### src/rtl/nand_latch_sequencer.sv
// nand_latch_sequencer
// Issues one ONFI command cycle (CMD0, up to MAX_ADDR address bytes, optional
// CMD1) by pulsing the activate strobes of a command latch unit and an address
// latch unit. Each step waits for the unit's busy handshake and gives up after
// TIMEOUT cycles. Dropping either unit's init while active also aborts.
module nand_latch_sequencer #(
    parameter int MAX_ADDR = 5,
    parameter int TIMEOUT  = 1023,
    parameter int TO_W     = 10
) (
    input  logic        clk,
    input  logic        reset,
    input  logic        start,
    input  logic [7:0]  cmd0,
    input  logic [39:0] addr,
    input  logic [2:0]  addr_cnt,
    input  logic        cmd1_en,
    input  logic [7:0]  cmd1,
    output logic        ready,
    output logic        done,
    output logic        error,
    output logic        cmd_activate,
    output logic [15:0] cmd_data,
    input  logic        cmd_busy,
    input  logic        cmd_init,
    output logic        addr_activate,
    output logic [15:0] addr_data,
    input  logic        addr_busy,
    input  logic        addr_init
);

    typedef enum logic [3:0] {
        IDLE, C0_REQ, C0_ARM, C0_WAIT,
        A_REQ, A_ARM, A_WAIT,
        C1_REQ, C1_ARM, C1_WAIT,
        DONE, ABORT
    } state_t;

    localparam logic [2:0]      L_MAX_ADDR = 3'(MAX_ADDR);
    localparam logic [TO_W-1:0] L_TIMEOUT  = TO_W'(TIMEOUT);

    state_t          r_state;
    logic [7:0]      r_cmd0;
    logic [39:0]     r_addr;
    logic [2:0]      r_addrCnt;
    logic            r_cmd1En;
    logic [7:0]      r_cmd1;
    logic [2:0]      r_idx;
    logic [TO_W-1:0] r_toCnt;
    logic            r_done;
    logic            r_error;
    logic            r_cmdAct;
    logic            r_addrAct;
    logic [15:0]     r_cmdData;
    logic [15:0]     r_addrData;

    logic       w_ready;
    logic       w_accept;
    logic [2:0] w_cntClamped;
    logic       w_initLost;
    logic       w_ownBusy;
    logic       w_tgtBusy;
    logic       w_goAddr;
    logic       w_goCmd1;
    logic [2:0] w_nextIdx;
    logic       w_stepClear;
    logic       w_timedOut;

    // Selects address byte i, byte 0 being the least significant one
    function automatic logic [7:0] addrByte(input logic [39:0] a, input logic [2:0] i);
        logic [39:0] s;
        s = a >> {i, 3'b000};
        return s[7:0];
    endfunction

    assign w_ready      = (r_state == IDLE) & cmd_init & addr_init & ~cmd_busy & ~addr_busy;
    assign w_accept     = start & w_ready;
    assign w_cntClamped = (addr_cnt > L_MAX_ADDR) ? L_MAX_ADDR : addr_cnt;
    assign w_initLost   = (r_state != IDLE) && (r_state != DONE) && (r_state != ABORT)
                          && (!cmd_init || !addr_init);
    assign w_timedOut   = (r_toCnt >= L_TIMEOUT);

    // Decide, for the current WAIT state, which unit is being waited on and
    // which step follows; the next unit must also be idle before its strobe
    always_comb begin
        w_ownBusy = 1'b0;
        w_goAddr  = 1'b0;
        w_goCmd1  = 1'b0;
        w_nextIdx = 3'd0;
        case (r_state)
            C0_WAIT: begin
                w_ownBusy = cmd_busy;
                w_goAddr  = (r_addrCnt != 3'd0);
                w_goCmd1  = r_cmd1En;
                w_nextIdx = 3'd0;
            end
            A_WAIT: begin
                w_ownBusy = addr_busy;
                w_nextIdx = r_idx + 3'd1;
                w_goAddr  = ((r_idx + 3'd1) < r_addrCnt);
                w_goCmd1  = r_cmd1En;
            end
            C1_WAIT: begin
                w_ownBusy = cmd_busy;
            end
            default: ;
        endcase
        w_tgtBusy   = w_goAddr ? addr_busy : (w_goCmd1 ? cmd_busy : 1'b0);
        w_stepClear = ~w_ownBusy & ~w_tgtBusy;
    end

    // Main sequencer: strobes, data and pulses are all registered here
    always_ff @(posedge clk or posedge reset) begin
        if (reset) begin
            r_state    <= IDLE;
            r_cmd0     <= 8'h00;
            r_addr     <= 40'h0;
            r_addrCnt  <= 3'd0;
            r_cmd1En   <= 1'b0;
            r_cmd1     <= 8'h00;
            r_idx      <= 3'd0;
            r_toCnt    <= '0;
            r_done     <= 1'b0;
            r_error    <= 1'b0;
            r_cmdAct   <= 1'b0;
            r_addrAct  <= 1'b0;
            r_cmdData  <= 16'h0000;
            r_addrData <= 16'h0000;
        end else begin
            r_cmdAct  <= 1'b0;
            r_addrAct <= 1'b0;
            r_done    <= 1'b0;
            r_error   <= 1'b0;
            if (w_initLost) begin
                r_state    <= ABORT;
                r_error    <= 1'b1;
                r_cmdData  <= 16'h0000;
                r_addrData <= 16'h0000;
            end else begin
                case (r_state)
                    IDLE: begin
                        if (w_accept) begin
                            r_cmd0    <= cmd0;
                            r_addr    <= addr;
                            r_addrCnt <= w_cntClamped;
                            r_cmd1En  <= cmd1_en;
                            r_cmd1    <= cmd1;
                            r_idx     <= 3'd0;
                            r_toCnt   <= '0;
                            r_cmdAct  <= 1'b1;
                            r_cmdData <= {8'h00, cmd0};
                            r_state   <= C0_REQ;
                        end
                    end
                    C0_REQ: begin
                        r_toCnt <= '0;
                        r_state <= C0_ARM;
                    end
                    A_REQ: begin
                        r_toCnt <= '0;
                        r_state <= A_ARM;
                    end
                    C1_REQ: begin
                        r_toCnt <= '0;
                        r_state <= C1_ARM;
                    end
                    C0_ARM: begin
                        r_toCnt <= r_toCnt + 1'b1;
                        r_state <= C0_WAIT;
                    end
                    A_ARM: begin
                        r_toCnt <= r_toCnt + 1'b1;
                        r_state <= A_WAIT;
                    end
                    C1_ARM: begin
                        r_toCnt <= r_toCnt + 1'b1;
                        r_state <= C1_WAIT;
                    end
                    C0_WAIT, A_WAIT, C1_WAIT: begin
                        if (w_stepClear) begin
                            r_toCnt <= '0;
                            if (w_goAddr) begin
                                r_idx      <= w_nextIdx;
                                r_addrAct  <= 1'b1;
                                r_addrData <= {8'h00, addrByte(r_addr, w_nextIdx)};
                                r_state    <= A_REQ;
                            end else if (w_goCmd1) begin
                                r_cmdAct  <= 1'b1;
                                r_cmdData <= {8'h00, r_cmd1};
                                r_state   <= C1_REQ;
                            end else begin
                                r_done     <= 1'b1;
                                r_cmdData  <= 16'h0000;
                                r_addrData <= 16'h0000;
                                r_state    <= DONE;
                            end
                        end else if (w_timedOut) begin
                            r_error    <= 1'b1;
                            r_cmdData  <= 16'h0000;
                            r_addrData <= 16'h0000;
                            r_state    <= ABORT;
                        end else begin
                            r_toCnt <= r_toCnt + 1'b1;
                        end
                    end
                    DONE:    r_state <= IDLE;
                    ABORT:   r_state <= IDLE;
                    default: r_state <= IDLE;
                endcase
            end
        end
    end

    assign ready         = w_ready;
    assign done          = r_done;
    assign error         = r_error;
    assign cmd_activate  = r_cmdAct;
    assign cmd_data      = r_cmdData;
    assign addr_activate = r_addrAct;
    assign addr_data     = r_addrData;

endmodule

### config.mk
export PLATFORM = asap7
export DESIGN_NAME = nand_latch_sequencer
export DESIGN_NICKNAME = d
export VERILOG_FILES = /design/src/rtl/nand_latch_sequencer.sv
export SDC_FILE = /design/constraint.sdc
export NUM_CORES = 1
export LEC_CHECK = 0
export BUFFER_PORTS_ARGS = -buffer_cell BUFx2_ASAP7_75t_R
export CORE_UTILIZATION = 40
export CORNER = TC
export DETAILED_ROUTE_END_ITERATION = 7
export SYNTH_ARGS = -nofsm -noshare
export SYNTH_HDL_FRONTEND = slang
export SYNTH_SLANG_ARGS = --single-unit
### constraint.sdc
# times in ps, capacitances in fF
create_clock -name clk -period 380 [get_ports clk]
set_input_delay 57 -clock clk [delete_from_list [all_inputs] [get_ports clk]]
set_output_delay 57 -clock clk [all_outputs]
set_load 0.5 [all_outputs]
* Word level (Yosys, flattened, before mapping)
Index checks and enable logic that the tools add are counted.
** Storage, ports and cells
- Input port bits :: 67
- Word-level logic and storage cells :: 127
- Output and inout bits :: 37
- Register bits :: 105
** Cells by class
- Reduce and logical (&&, ||, !) cells :: 25
- Shift operators :: 1
- Bitwise gates (word level) :: 11
- Muxes and demuxes :: 53
- Add/subtract/negate cells :: 2
- Equality and inequality tests :: 19
- Magnitude comparators :: 3
** Operators with widths (number)
- 2-to-1 mux 16 bit :: 10
- case mux 10 bit (4 select lines) :: 1
- right shift 40 x 6 -> 8 bit :: 1
- case mux 16 bit (2 select lines) :: 1
- case mux 4 bit (8 select lines) :: 1
- 2-to-1 mux 10 bit :: 3
- 2-to-1 mux 4 bit :: 6
- 2-to-1 mux 1 bit :: 21
- != test 4 bit (second input constant) :: 5
- equality test 4 x 3 -> 1 bit (second input constant) :: 4
- 2-to-1 mux 3 bit :: 5
- adder 10 x 1 -> 10 bit (second input constant) :: 1
- >= comparator 10 bit (second input constant) :: 1
- nonzero test 3 bit :: 3
- OR reduction 3 bit :: 3
- equality test 4 x 2 -> 1 bit (second input constant) :: 2
- equality test 4 bit (second input constant) :: 2
- 2-to-1 mux 8 bit :: 1
- AND reduction 4 bit :: 2
- nonzero test 4 bit :: 2
- bitwise AND 1 bit :: 6
- != test 2 bit (second input constant) :: 3
- != test 3 bit (second input constant) :: 2
- case mux 1 bit (2 select lines) :: 3
- other kinds (15) :: 25

* Longest topological paths before layout
Gate-level depths: netlist of the first run.
- Depth in word-level cells :: 10
- Gate-level depth with buffers :: 10
- Depth with buffers taken out :: 7

* Least setup slack after synthesis of the first run
OpenSTA, ideal clock, no wires.
- Kind :: reg-to-reg
- Start :: register r_toCnt[3]
- End :: register r_cmdData[0] (netlist: cmd_data[0])
- Library setup time :: 23.5 ps
- Arrival :: 351.8 ps
- Required time :: 356.5 ps
- Path buffers :: 1
- Clock period less this slack :: 375.4 ps
- Cell stages (with the launch flop) :: 9
- Slack :: 4.6 ps
- Cells stage by stage :: DFFASRHQNx1 OR4x2 OR5x1 OR3x2 AND2x4 AO21x2 AO221x1 BUFx6f AOI21x1
** Between the ends
- Cells in the longest elaborated chain, start to end :: 3
** Ends and longest elaborated chain
- start, declared :: RTL line 49 : logic [TO_W-1:0] r_toCnt;
- start signal, assigned :: RTL line 168 : r_toCnt <= r_toCnt + 1'b1;
- start signal, assigned :: RTL line 172 : r_toCnt <= r_toCnt + 1'b1;
- start signal, assigned :: RTL line 176 : r_toCnt <= r_toCnt + 1'b1;
- >= comparator 10 bit :: RTL line 81 : assign w_timedOut = (r_toCnt >= L_TIMEOUT);
- != test 4 bit (no source line)
- AND reduction 4 bit (no source line)
- end signal, assigned :: RTL line 151 : r_cmdData <= {8'h00, cmd0};
- end signal, assigned :: RTL line 189 : r_cmdData <= {8'h00, r_cmd1};
- end, declared :: RTL line 54 : logic [15:0] r_cmdData;
Every way passes these cells.
A chain may end at the register's enable or synchronous reset.

* Worst setup path in the final report of the first run
- Start :: register r_state[0]
- End :: register r_toCnt[2]
** Between the ends
- Cells in the longest elaborated chain, start to end :: 9
- Elaborated cells between the ends (all ways) :: 41
- Classes of those cells :: eq/ne: 13; mux: 7; bitwise: 9; reduce/logical: 12
** Ends and longest elaborated chain
- start, declared :: RTL line 42 : state_t r_state;
- start signal, assigned :: RTL line 115 : r_state <= IDLE;
- start signal, assigned :: RTL line 135 : r_state <= ABORT;
- start signal, assigned :: RTL line 152 : r_state <= C0_REQ;
- equality test 4 x 2 -> 1 bit or equality test 4 x 3 -> 1 bit (tied branches) :: RTL line 90, 140
- OR reduction 2 bit (no source line)
- 2-to-1 mux 1 bit :: RTL line 90 : case (r_state)
- 2-to-1 mux 1 bit (2 in a row) :: RTL line 108 : w_tgtBusy = w_goAddr ? addr_busy : (w_goCmd1 ? cmd_busy : 1'b0);
- inverter 1 bit :: RTL line 109 : w_stepClear = ~w_ownBusy & ~w_tgtBusy;
- bitwise AND 1 bit :: RTL line 109
- != test 3 bit (no source line) or 2-to-1 mux 10 bit (tied branches)
- AND reduction 4 bit (no source line) or case mux 10 bit (4 select lines) (tied branches)
Several ways; a longest one is shown, not always the timed one.

==> impl_metrics.yaml, run 1 <==
synthesis:
  synth_top_cell_by_area: "DFFASRHQNx1"
  syn_area_per_cell_um2: 0.1433
  ys_top_cells_by_count: "89 x DFFASRHQNx1, 69 x NAND2x1, 55 x OA21x2"
  synthCells: 505
  synth-compound-area-share_pct: 24.95
  synth_adder_area_share_pct: 0.1814
  async_flop_share_pct: 100.0
  synth_comb_area_leader: "compound AO/OA/AOI/OAI gates"
  yosys_register_bits: 89
  synth_top_area_share_pct: 46.63
  synth_ff_type: "DFFASRHQNx1"
  ys_top_cells_by_area: "DFFASRHQNx1 47%, NAND2x1 8.3%, OA21x2 7.8%"
  synth_cell_types: 37
  synth_xor_area_share_pct: 0.6651
  yosysWarnings: 1
  post-synth-top-count-cell: "DFFASRHQNx1"
  yosys.area_share.simple_pct: 20.21
  ys_seq_area_share_pct: 46.63
  syn-cell-area_um2: 72.35
worst_setup_path:
  cpPeakStageDelay_ps: 77
  crit_fanout: 10
  slowest_stage: "DFFASRHQNx1"
  cp_num_buf_inv: 2
  criticalPathCategory: "reg -> reg"
  path_cells: "INVx1 > OR4x1 > AO211x2 > BUFx3 > AOI21x1 > OA21x2 > AND5x1 > AO221x1"
  end_kind: "register"
  critPathLaunchType: "register"
  crit_family: "compound AO/OA/AOI/OAI gates"
  crit_arrival_ps: 420
  regToRegSetupSlack_ps: 8
  crit_required_ps: 428
routing:
  vias: 5118
  wirelength_um: 1426
  drtIter0Drc: 147
  dr.pass1.iters: 4
  drtAntennaViolNets: 0
  routed_via_density: 6.470
  wire_per_inst_um: 1.803
  drc_errors: 0
sta:
  max_slew_margin_pct: 42.61
  skew_ps: 4.982
  finalHoldWorstSlack_ps: 7.709
  maxSlewViolCount: 0
  worst_pin_slew_ps: 183.6
  setup_viol: 0
  clock.fmax_mhz: 2687
  finalHoldViolCount: 0
  min_period_ps: 372.2
  min_period_over_period_pct: 97.94
global_routing:
  grt_use_m3_pct: 14.47
  track_usage_pct: 7.477
  first_global_vias: 4841
  grt_overflow: 0
  grt_max_degree: 59
  m2_usage_pct: 17.11
  grt.m4_usage_pct: 2.380
  busiest_layer: "M2"
  grt_pass1_wl_um: 2348
floorplanning:
  start_util_pct: 40.83
  die-area_um2: 238.6
  num_rows: 49
  dieWidth_um: 15.45
  die_y_um: 15.45
  io_pins: 104
  core-area_um2: 177.2
hold_path:
  hold_class: "in -> reg"
layout:
  area_growth_pct: 20.01
  fin_area_um2: 86.82
  drive_above_1_share_pct: 35.64
  multiInputGateArea_um2: 33.33
  antenna-diode-count: 0
  seq_area_um2: 33.74
  fillers: 1000
  finalNetCount: 755
pwr:
  intPower_uw: 675.0
  p_switching_uw: 441.6
  sequentialPowerShare_pct: 33.9
  p_clk_share_pct: 14.6
  p_leak_nw: 67.09
  swShare_pct: 39.55
  ir_worst_vdd_uv: 3814
  p_per_area_nw_per_um2: 12860
  p_total_mw: 1.117
  comb_power_share_pct: 51.5
placement:
  dpl_cell_area_um2: 85.05
  gp_congestion: 0.5524
  portBuffers: 87
  dp_hpwl_um: 1085
job:
  cap_violations: 0
clock_network:
  clk_latency_ps: 66
  cts_buffers: 9
  clk_pin_slew_ps: 31
  clk_path_buf_depth: 2
  cts_sinks: 89
  cts_root_buf: "BUFx4"
  htree_num_levels: 3
  cts_tree: "built"
  hold_buffers: 0
outcome:
  outcome: "completed"
repair_timing:
item | in CTS | in global routing
endpoints found under the setup margin | 1 | 11
gates resized for setup | 1 | 2
pin swaps | 0 | 3
setup buffers | 0 | 1
cell families (layout without fill, tap and decap cells):
| logic type | after synthesis | count (layout) |
|---|---|---|
| AOI/OAI and AO/OA | 164 | 164 |
| xor gates and xnor gates | 3 | 3 |
| adders and majority gates | 1 | 1 |
| buffers and inverters | 86 | 171 |
| DFF | 89 | 89 |
| other | 2 | 105 |
| and+or+nand+nor | 160 | 160 |
registers in the layout, indices dropped and copies added (netlist names):
name / flops
r_cmd1: 8
error: 1
r_addrCnt: 3
addr_data: 8
done: 1
r_toCnt: 10
cmd_data: 8
r_state: 4
addr_activate: 1
r_addr: 40
cmd_activate: 1
r_cmd1En: 1
r_idx: 3
routing by layer:
metal	vias up	share of wire (%)	wire, um
M3	281	49	694
M4	62	8.5	121
M5	0	4.1	59
M2	2780	39	550
M6	0	0	0
M1	1995	-	-
M7	-	0	0
path summary, 6_finish.rpt:
path	from	cells past startpoint	endpoint
worst min register to register	cmd_data[4]	1	cmd_data[4]
worst max register to register	r_state[0]	8	r_toCnt[2]
worst max-delay path	r_state[0]	8	r_toCnt[2]
min in group asynchronous	reset	2	cmd_data[4]
worst min-delay path	cmd1[7]	2	r_cmd1[7]
max in group asynchronous	reset	3	r_addr[19]
worst reg2reg max path: cells and delay by family, from the launching register on:
kind | cells | stage delay, ps
AOI/OAI and AO/OA | 4 | 130
and+or+nand+nor | 2 | 97
buffers and inverters | 2 | 52
DFF | 1 | 77
layout make-up:
| cell class | instances | share of cell area [%] |
|---|---|---|
| timing repair buffer | 113 | 10.13 |
| inverter | 42 | 2.149 |
| multi-input combinational | 328 | 38.39 |
| tie | 105 | 5.290 |
| sequential | 89 | 38.86 |
| clock buffer | 11 | 1.343 |
| tap | 98 | 3.291 |
| clock inverter | 5 | 0.5542 |
power by group through the flow:
stage	clock network, mW	logic, mW	registers [mW]
final	0.164	0.575	0.378
after global routing	0.176	0.606	0.382
after CTS	0.166	0.572	0.379
after detailed placement	0	0.570	0.388
after global placement	0	0.565	0.387
after floorplan	0	0.480	0.380
layout by cell type, fill, tap and decap left out, types with 4 or more instances in the layout:
| master | count |
|---|---|
| AND3x1 | 12 |
| TIEHIx1 | 89 |
| OR2x2 | 4 |
| OR3x1 | 5 |
| OA21x2 | 55 |
| DFFASRHQNx1 | 89 |
| BUFx3 | 23 |
| AND2x2 | 34 |
| AO32x1 | 17 |
| NOR2x1 | 12 |
| AO21x1 | 42 |
| OA211x2 | 10 |
| AO221x1 | 4 |
| AOI211x1 | 5 |
| BUFx2 | 88 |
| BUFx4 | 9 |
| TIELOx1 | 16 |
| AND5x1 | 5 |
| OAI22x1 | 8 |
| INVx1 | 41 |
| NAND2x1 | 69 |
| AOI21x1 | 14 |
| AND4x1 | 7 |
metrics by stage:
stage	cells	setup TNS (ps)	util (%)	worst slack, ps
global route	791	-0.3522	49.00	-0.3522
global placement	774	0	48.00	9.035
floorplan	608	0	-	4.613
finish	791	0	49.00	7.830
CTS	790	0	48.94	4.737
detailed placement	774	0	48.00	1.960
Note: power is estimated with default switching activity, not from simulation.
==> run 2, diff against run 1 <==
- clock period: 380 -> 390 ps (I/O delays scaled with it)
==> impl_metrics.yaml, run 2 (synthesized netlist as in run 1, its figures left out) <==
outcome:
  outcome: "completed"
sta:
  min_period_over_period_pct: 96.99
  rsz0062_at_grt: "no"
  finalHoldViolCount: 0
  setup_viol: 0
  min_period_ps: 378.3
  skew_ps: 4.027
  fin_tns_setup_ps: 0
  clock.fmax_mhz: 2644
  maxSlewViolCount: 0
  max_slew_margin_pct: 36.55
  worst_pin_slew_ps: 203.0
routing:
  routedLengthm2_um: 592
  wirelength_um: 1459
  wl_m4_um: 99
  wire_per_inst_um: 1.863
  drtAntennaViolNets: 0
  vias: 5107
  routed_via_density: 6.522
  drtIter0Drc: 169
  dr.pass1.iters: 4
  dr_wl_m3_um: 710
  drc_errors: 0
worst_setup_path:
  cpPeakStageDelay_ps: 74
  slowest_stage: "DFFASRHQNx1"
  path_depth: 7
  cp_num_buf_inv: 1
  crit_required_ps: 437
  criticalPathCategory: "reg -> reg"
  end_kind: "register"
  r2r_end: "r_toCnt[2]"
  cp_common_cell: "AO221x1"
  critPathLaunchType: "register"
  path_cells: "BUFx3 > AND4x1 > AO221x1 > AND3x1 > OA21x2 > AND5x1 > AO221x1"
  r2r_start: "r_state[2]"
  crit_arrival_ps: 426
  r2r_cells: 7
  regToRegSetupSlack_ps: 12
  crit_fanout: 10
  crit_family: "simple AND/OR/NAND/NOR gates"
clock_network:
  clk_path_buf_depth: 2
  cts_sinks: 89
  postCtsSetupBuffers: 0
  clk_pin_slew_ps: 26
  cts_tree: "built"
  clk_latency_ps: 65
  cts_root_buf: "BUFx4"
  cts_buffers: 9
  htree_num_levels: 3
global_routing:
  first_global_vias: 4852
  track_usage_pct: 7.565
  grt_pass1_wl_um: 2366
  grt.m4_usage_pct: 2.152
  busiest_layer: "M2"
  grt_overflow: 0
  grt_max_degree: 67
  grt_use_m3_pct: 14.76
  m2_usage_pct: 17.40
floorplanning:
  die_y_um: 15.45
  start_util_pct: 40.83
  io_pins: 104
  dieWidth_um: 15.45
  die-area_um2: 238.6
  num_rows: 49
  core-area_um2: 177.2
placement:
  gp_congestion: 0.5673
  dpl.cell_count: 769
  portBuffers: 87
  dpl_cell_area_um2: 84.61
  dp_hpwl_um: 1097
layout:
  finalNetCount: 749
  drive_above_1_share_pct: 34.60
  largest-register: "r_addr"
  largest_reg_flops: 40
  layout.cells.non_filler: 783
  area_growth_pct: 19.08
  largest_registers: "r_addr x40, r_toCnt x10"
  fin_area_um2: 86.15
  fillers: 975
  antenna-diode-count: 0
  final_cell_mix: "89 x DFFASRHQNx1, 89 x TIEHIx1, 88 x BUFx2, 69 x NAND2x1, 55 x OA21x2"
pwr:
  p_per_area_nw_per_um2: 12520
  p_leak_nw: 65.89
  ir_worst_vdd_uv: 3846
job:
  cap_violations: 0
hold_path:
  worstHoldStart: "addr[15]"
  hold_class: "in -> reg"
  min_path_cells: 2
  min_to: "r_addr[15]"
run 2: changes by cell type in the layout (fill, tap and decap cells not counted), moves of 2 or more:
| cell | previous run | this run |
|---|---|---|
| INVx4 | 3 | 1 |
| BUFx3 | 23 | 18 |
| BUFx6f | 3 | 1 |
| BUFx10 | 0 | 2 |
run 2: layout make-up:
| cell class | count | area (um^2) | area share (%) |
|---|---|---|---|
| Clock buffer | 12 | 1.371 | 1.591 |
| Clock inverter | 2 | 0.1604 | 0.1862 |
| Inverter | 42 | 1.866 | 2.166 |
| Multi-Input combinational cell | 328 | 33.30 | 38.65 |
| Sequential cell | 89 | 33.74 | 39.16 |
| Tap cell | 98 | 2.858 | 3.317 |
| Tie cell | 105 | 4.593 | 5.331 |
| Timing Repair Buffer | 107 | 8.267 | 9.596 |
run 2: how the worst max path moves through the flow:
stage          startpoint     endpoint  slack (ps)
6_report       r_state[2]   r_toCnt[2]          12
5_1_grt        r_state[2]   r_toCnt[2]           1
4_1_cts        r_toCnt[2]  cmd_data[1]           5
3_5_place_dp   r_toCnt[2]  cmd_data[0]           4
3_3_place_gp   r_toCnt[2]  cmd_data[7]           8
2_1_floorplan  r_toCnt[3]  cmd_data[0]          15
run 2: repair_timing:
action / CTS / global route
hold buffers: 0 / 0
gates resized for setup: 0 / 1
setup endpoints to repair: 0 / 8
run 2: stage by stage:
| stage | utilization [%] | worst slack, ps | total power [mW] | hold slack [ps] |
|---|---|---|---|---|
| after detailed placement | 47.75 | 4.461 | 0.9281 | 58.34 |
| after CTS | 48.62 | 5.080 | 1.080 | 9.608 |
| after global placement | 47.75 | 7.699 | 0.9217 | 58.09 |
| final | 48.63 | 11.74 | 1.078 | 11.88 |
| after floorplan | - | 14.61 | 0.8376 | 56.03 |
| after global routing | 48.63 | 1.461 | 1.124 | 5.774 |
run 2: metal layers:
layer | up-vias | part of all wire [%]
M3 | 252 | 49
M7 | - | 0
M2 | 2811 | 41
M4 | 63 | 6.8
M1 | 1981 | -
M5 | 0 | 4.0
M6 | 0 | 0
run 2: power by group:
part           switching, mW  internal (mW)
clock                 0.0889         0.0657
combinational          0.289          0.265
sequential            0.0460          0.324
==> run 3, diff against run 2 <==
- CORE_ASPECT_RATIO: not set -> 0.75
==> impl_metrics.yaml, run 3 (synthesized netlist as in run 1, its figures left out) <==
floorplanning:
  core-area_um2: 175.7
  io_pins: 104
  dieWidth_um: 17.53
  num_rows: 42
  die_y_um: 13.65
  die-area_um2: 239.2
  start_util_pct: 41.16
layout:
  antenna-diode-count: 0
  finalNetCount: 746
  largest_registers: "r_addr x40, r_toCnt x10"
  largest-register: "r_addr"
  drive_above_1_share_pct: 34.46
  utilization_pct: 48.55
  area_growth_pct: 17.94
  final_cell_mix: "89 x DFFASRHQNx1, 89 x TIEHIx1, 87 x BUFx2, 69 x NAND2x1, 55 x OA21x2"
  largest_reg_flops: 40
clock_network:
  cts_sinks: 89
  htree_num_levels: 3
  postCtsSetupBuffers: 0
  cts_buffers: 9
  cts_tree: "built"
  clk_pin_slew_ps: 26
  cts_root_buf: "BUFx4"
  clk_path_buf_depth: 2
  clk_latency_ps: 66
sta:
  finalHoldViolCount: 0
  worst_pin_slew_ps: 168.5
  clock.fmax_mhz: 2665
  setup_viol: 0
  skew_ps: 4.671
  max_slew_margin_pct: 47.36
  finalHoldWorstSlack_ps: 9.667
  min_period_over_period_pct: 96.22
  maxSlewViolCount: 0
  min_period_ps: 375.3
routing:
  wire_per_inst_um: 1.902
  wl_m4_um: 178
  dr_wl_m3_um: 643
  routed_via_density: 6.786
  dr.pass1.iters: 3
  drtIter0Drc: 164
  vias: 5198
  drc_errors: 0
  routedLengthm2_um: 584
  drtAntennaViolNets: 0
  wirelength_um: 1457
pwr:
  p_per_area_nw_per_um2: 12470
  p_leak_nw: 65.20
  ir_worst_vdd_uv: 4491
placement:
  portBuffers: 87
  gp_congestion: 0.5849
  dp_hpwl_um: 1067
worst_setup_path:
  r2r_cells: 7
  crit_required_ps: 438
  crit_fanout: 9
  r2r_start: "r_state[0]"
  criticalPathCategory: "reg -> reg"
  r2r_end: "addr_data[3]"
  crit_arrival_ps: 423
  regToRegSetupSlack_ps: 15
  critPathLaunchType: "register"
  end_kind: "register"
outcome:
  outcome: "completed"
global_routing:
  first_global_vias: 4843
  grt_overflow: 0
  grt_max_degree: 60
  track_usage_pct: 7.787
  grt_pass1_wl_um: 2380
hold_path:
  hold_class: "in -> async"
job:
  cap_violations: 0
run 3: cell types whose count changed in the layout (fill, tap and decap cells not counted), sizes merged:
| cell | delta |
|---|---|
| INV | +2 |
| BUF | -5 |
run 3: final cells by class:
| type | instances | area [um^2] |
|---|---|---|
| tie cells | 105 | 4.593 |
| clock buffers | 10 | 1.123 |
| fillers | 929 | 90.43 |
| multi-input cells | 328 | 33.32 |
| flip-flops and latches | 89 | 33.74 |
| well taps | 84 | 2.449 |
| repair buffers | 104 | 7.888 |
| clock inverters | 4 | 0.3499 |
| inverters | 42 | 1.866 |
run 3: what timing repair did:
item                       in CTS  in global routing
resized for setup               0                  2
setup endpoints to repair       0                  9
hold endpoints to repair        0                  0
hold buffers                    0                  0
run 3: how the worst max path moves through the flow:
stage / start / to / slack (ps) / cells past startpoint
after floorplan: r_toCnt[3] / cmd_data[0] / 15 / 8
after global placement: r_toCnt[1] / cmd_data[0] / 12 / 7
after detailed placement: r_toCnt[1] / cmd_data[0] / 8 / 7
after CTS: r_toCnt[1] / cmd_data[5] / 10 / 7
after global routing: r_state[0] / addr_data[3] / -0.2 / 7
final: r_state[0] / addr_data[3] / 15 / 7
run 3: report_power, final:
part / internal [mW] / switching [mW] / leakage (nW) / total, mW
logic: 0.258 / 0.286 / 46.9 / 0.544
registers: 0.324 / 0.0456 / 16.5 / 0.369
clock network: 0.0578 / 0.0924 / 1.79 / 0.150
total: 0.639 / 0.424 / 65.2 / 1.06
run 3: stage by stage:
stage	TNS, ps	power (mW)	cell area (um^2)	instances	setup slack (ps)
floorplan	0	0.8376	76.85	608	14.61
global placement	0	0.9126	83.82	752	12.21
detailed placement	0	0.9196	83.82	752	8.377
CTS	0	1.067	85.29	766	9.944
global route	-0.2424	1.113	85.32	766	-0.2146
finish	0	1.064	85.32	766	14.74
run 3: critical path, stage by stage (launching register included):
cell and delay, ps:
DFFASRHQNx1 79, BUFx3 35, AND4x1 47, INVx1 29, AND3x1 32, AOI211x1 35
AO221x1 60, AO32x1 38
run 3: metal layers:
layer	global-route usage (%)	vias up	share of wire, %
M2	18.34	2830	40
M7	0	-	0
M3	14.11	340	44
M6	0	0	0
M5	2.361	0	3.4
M4	3.632	53	12
M1	-	1975	-
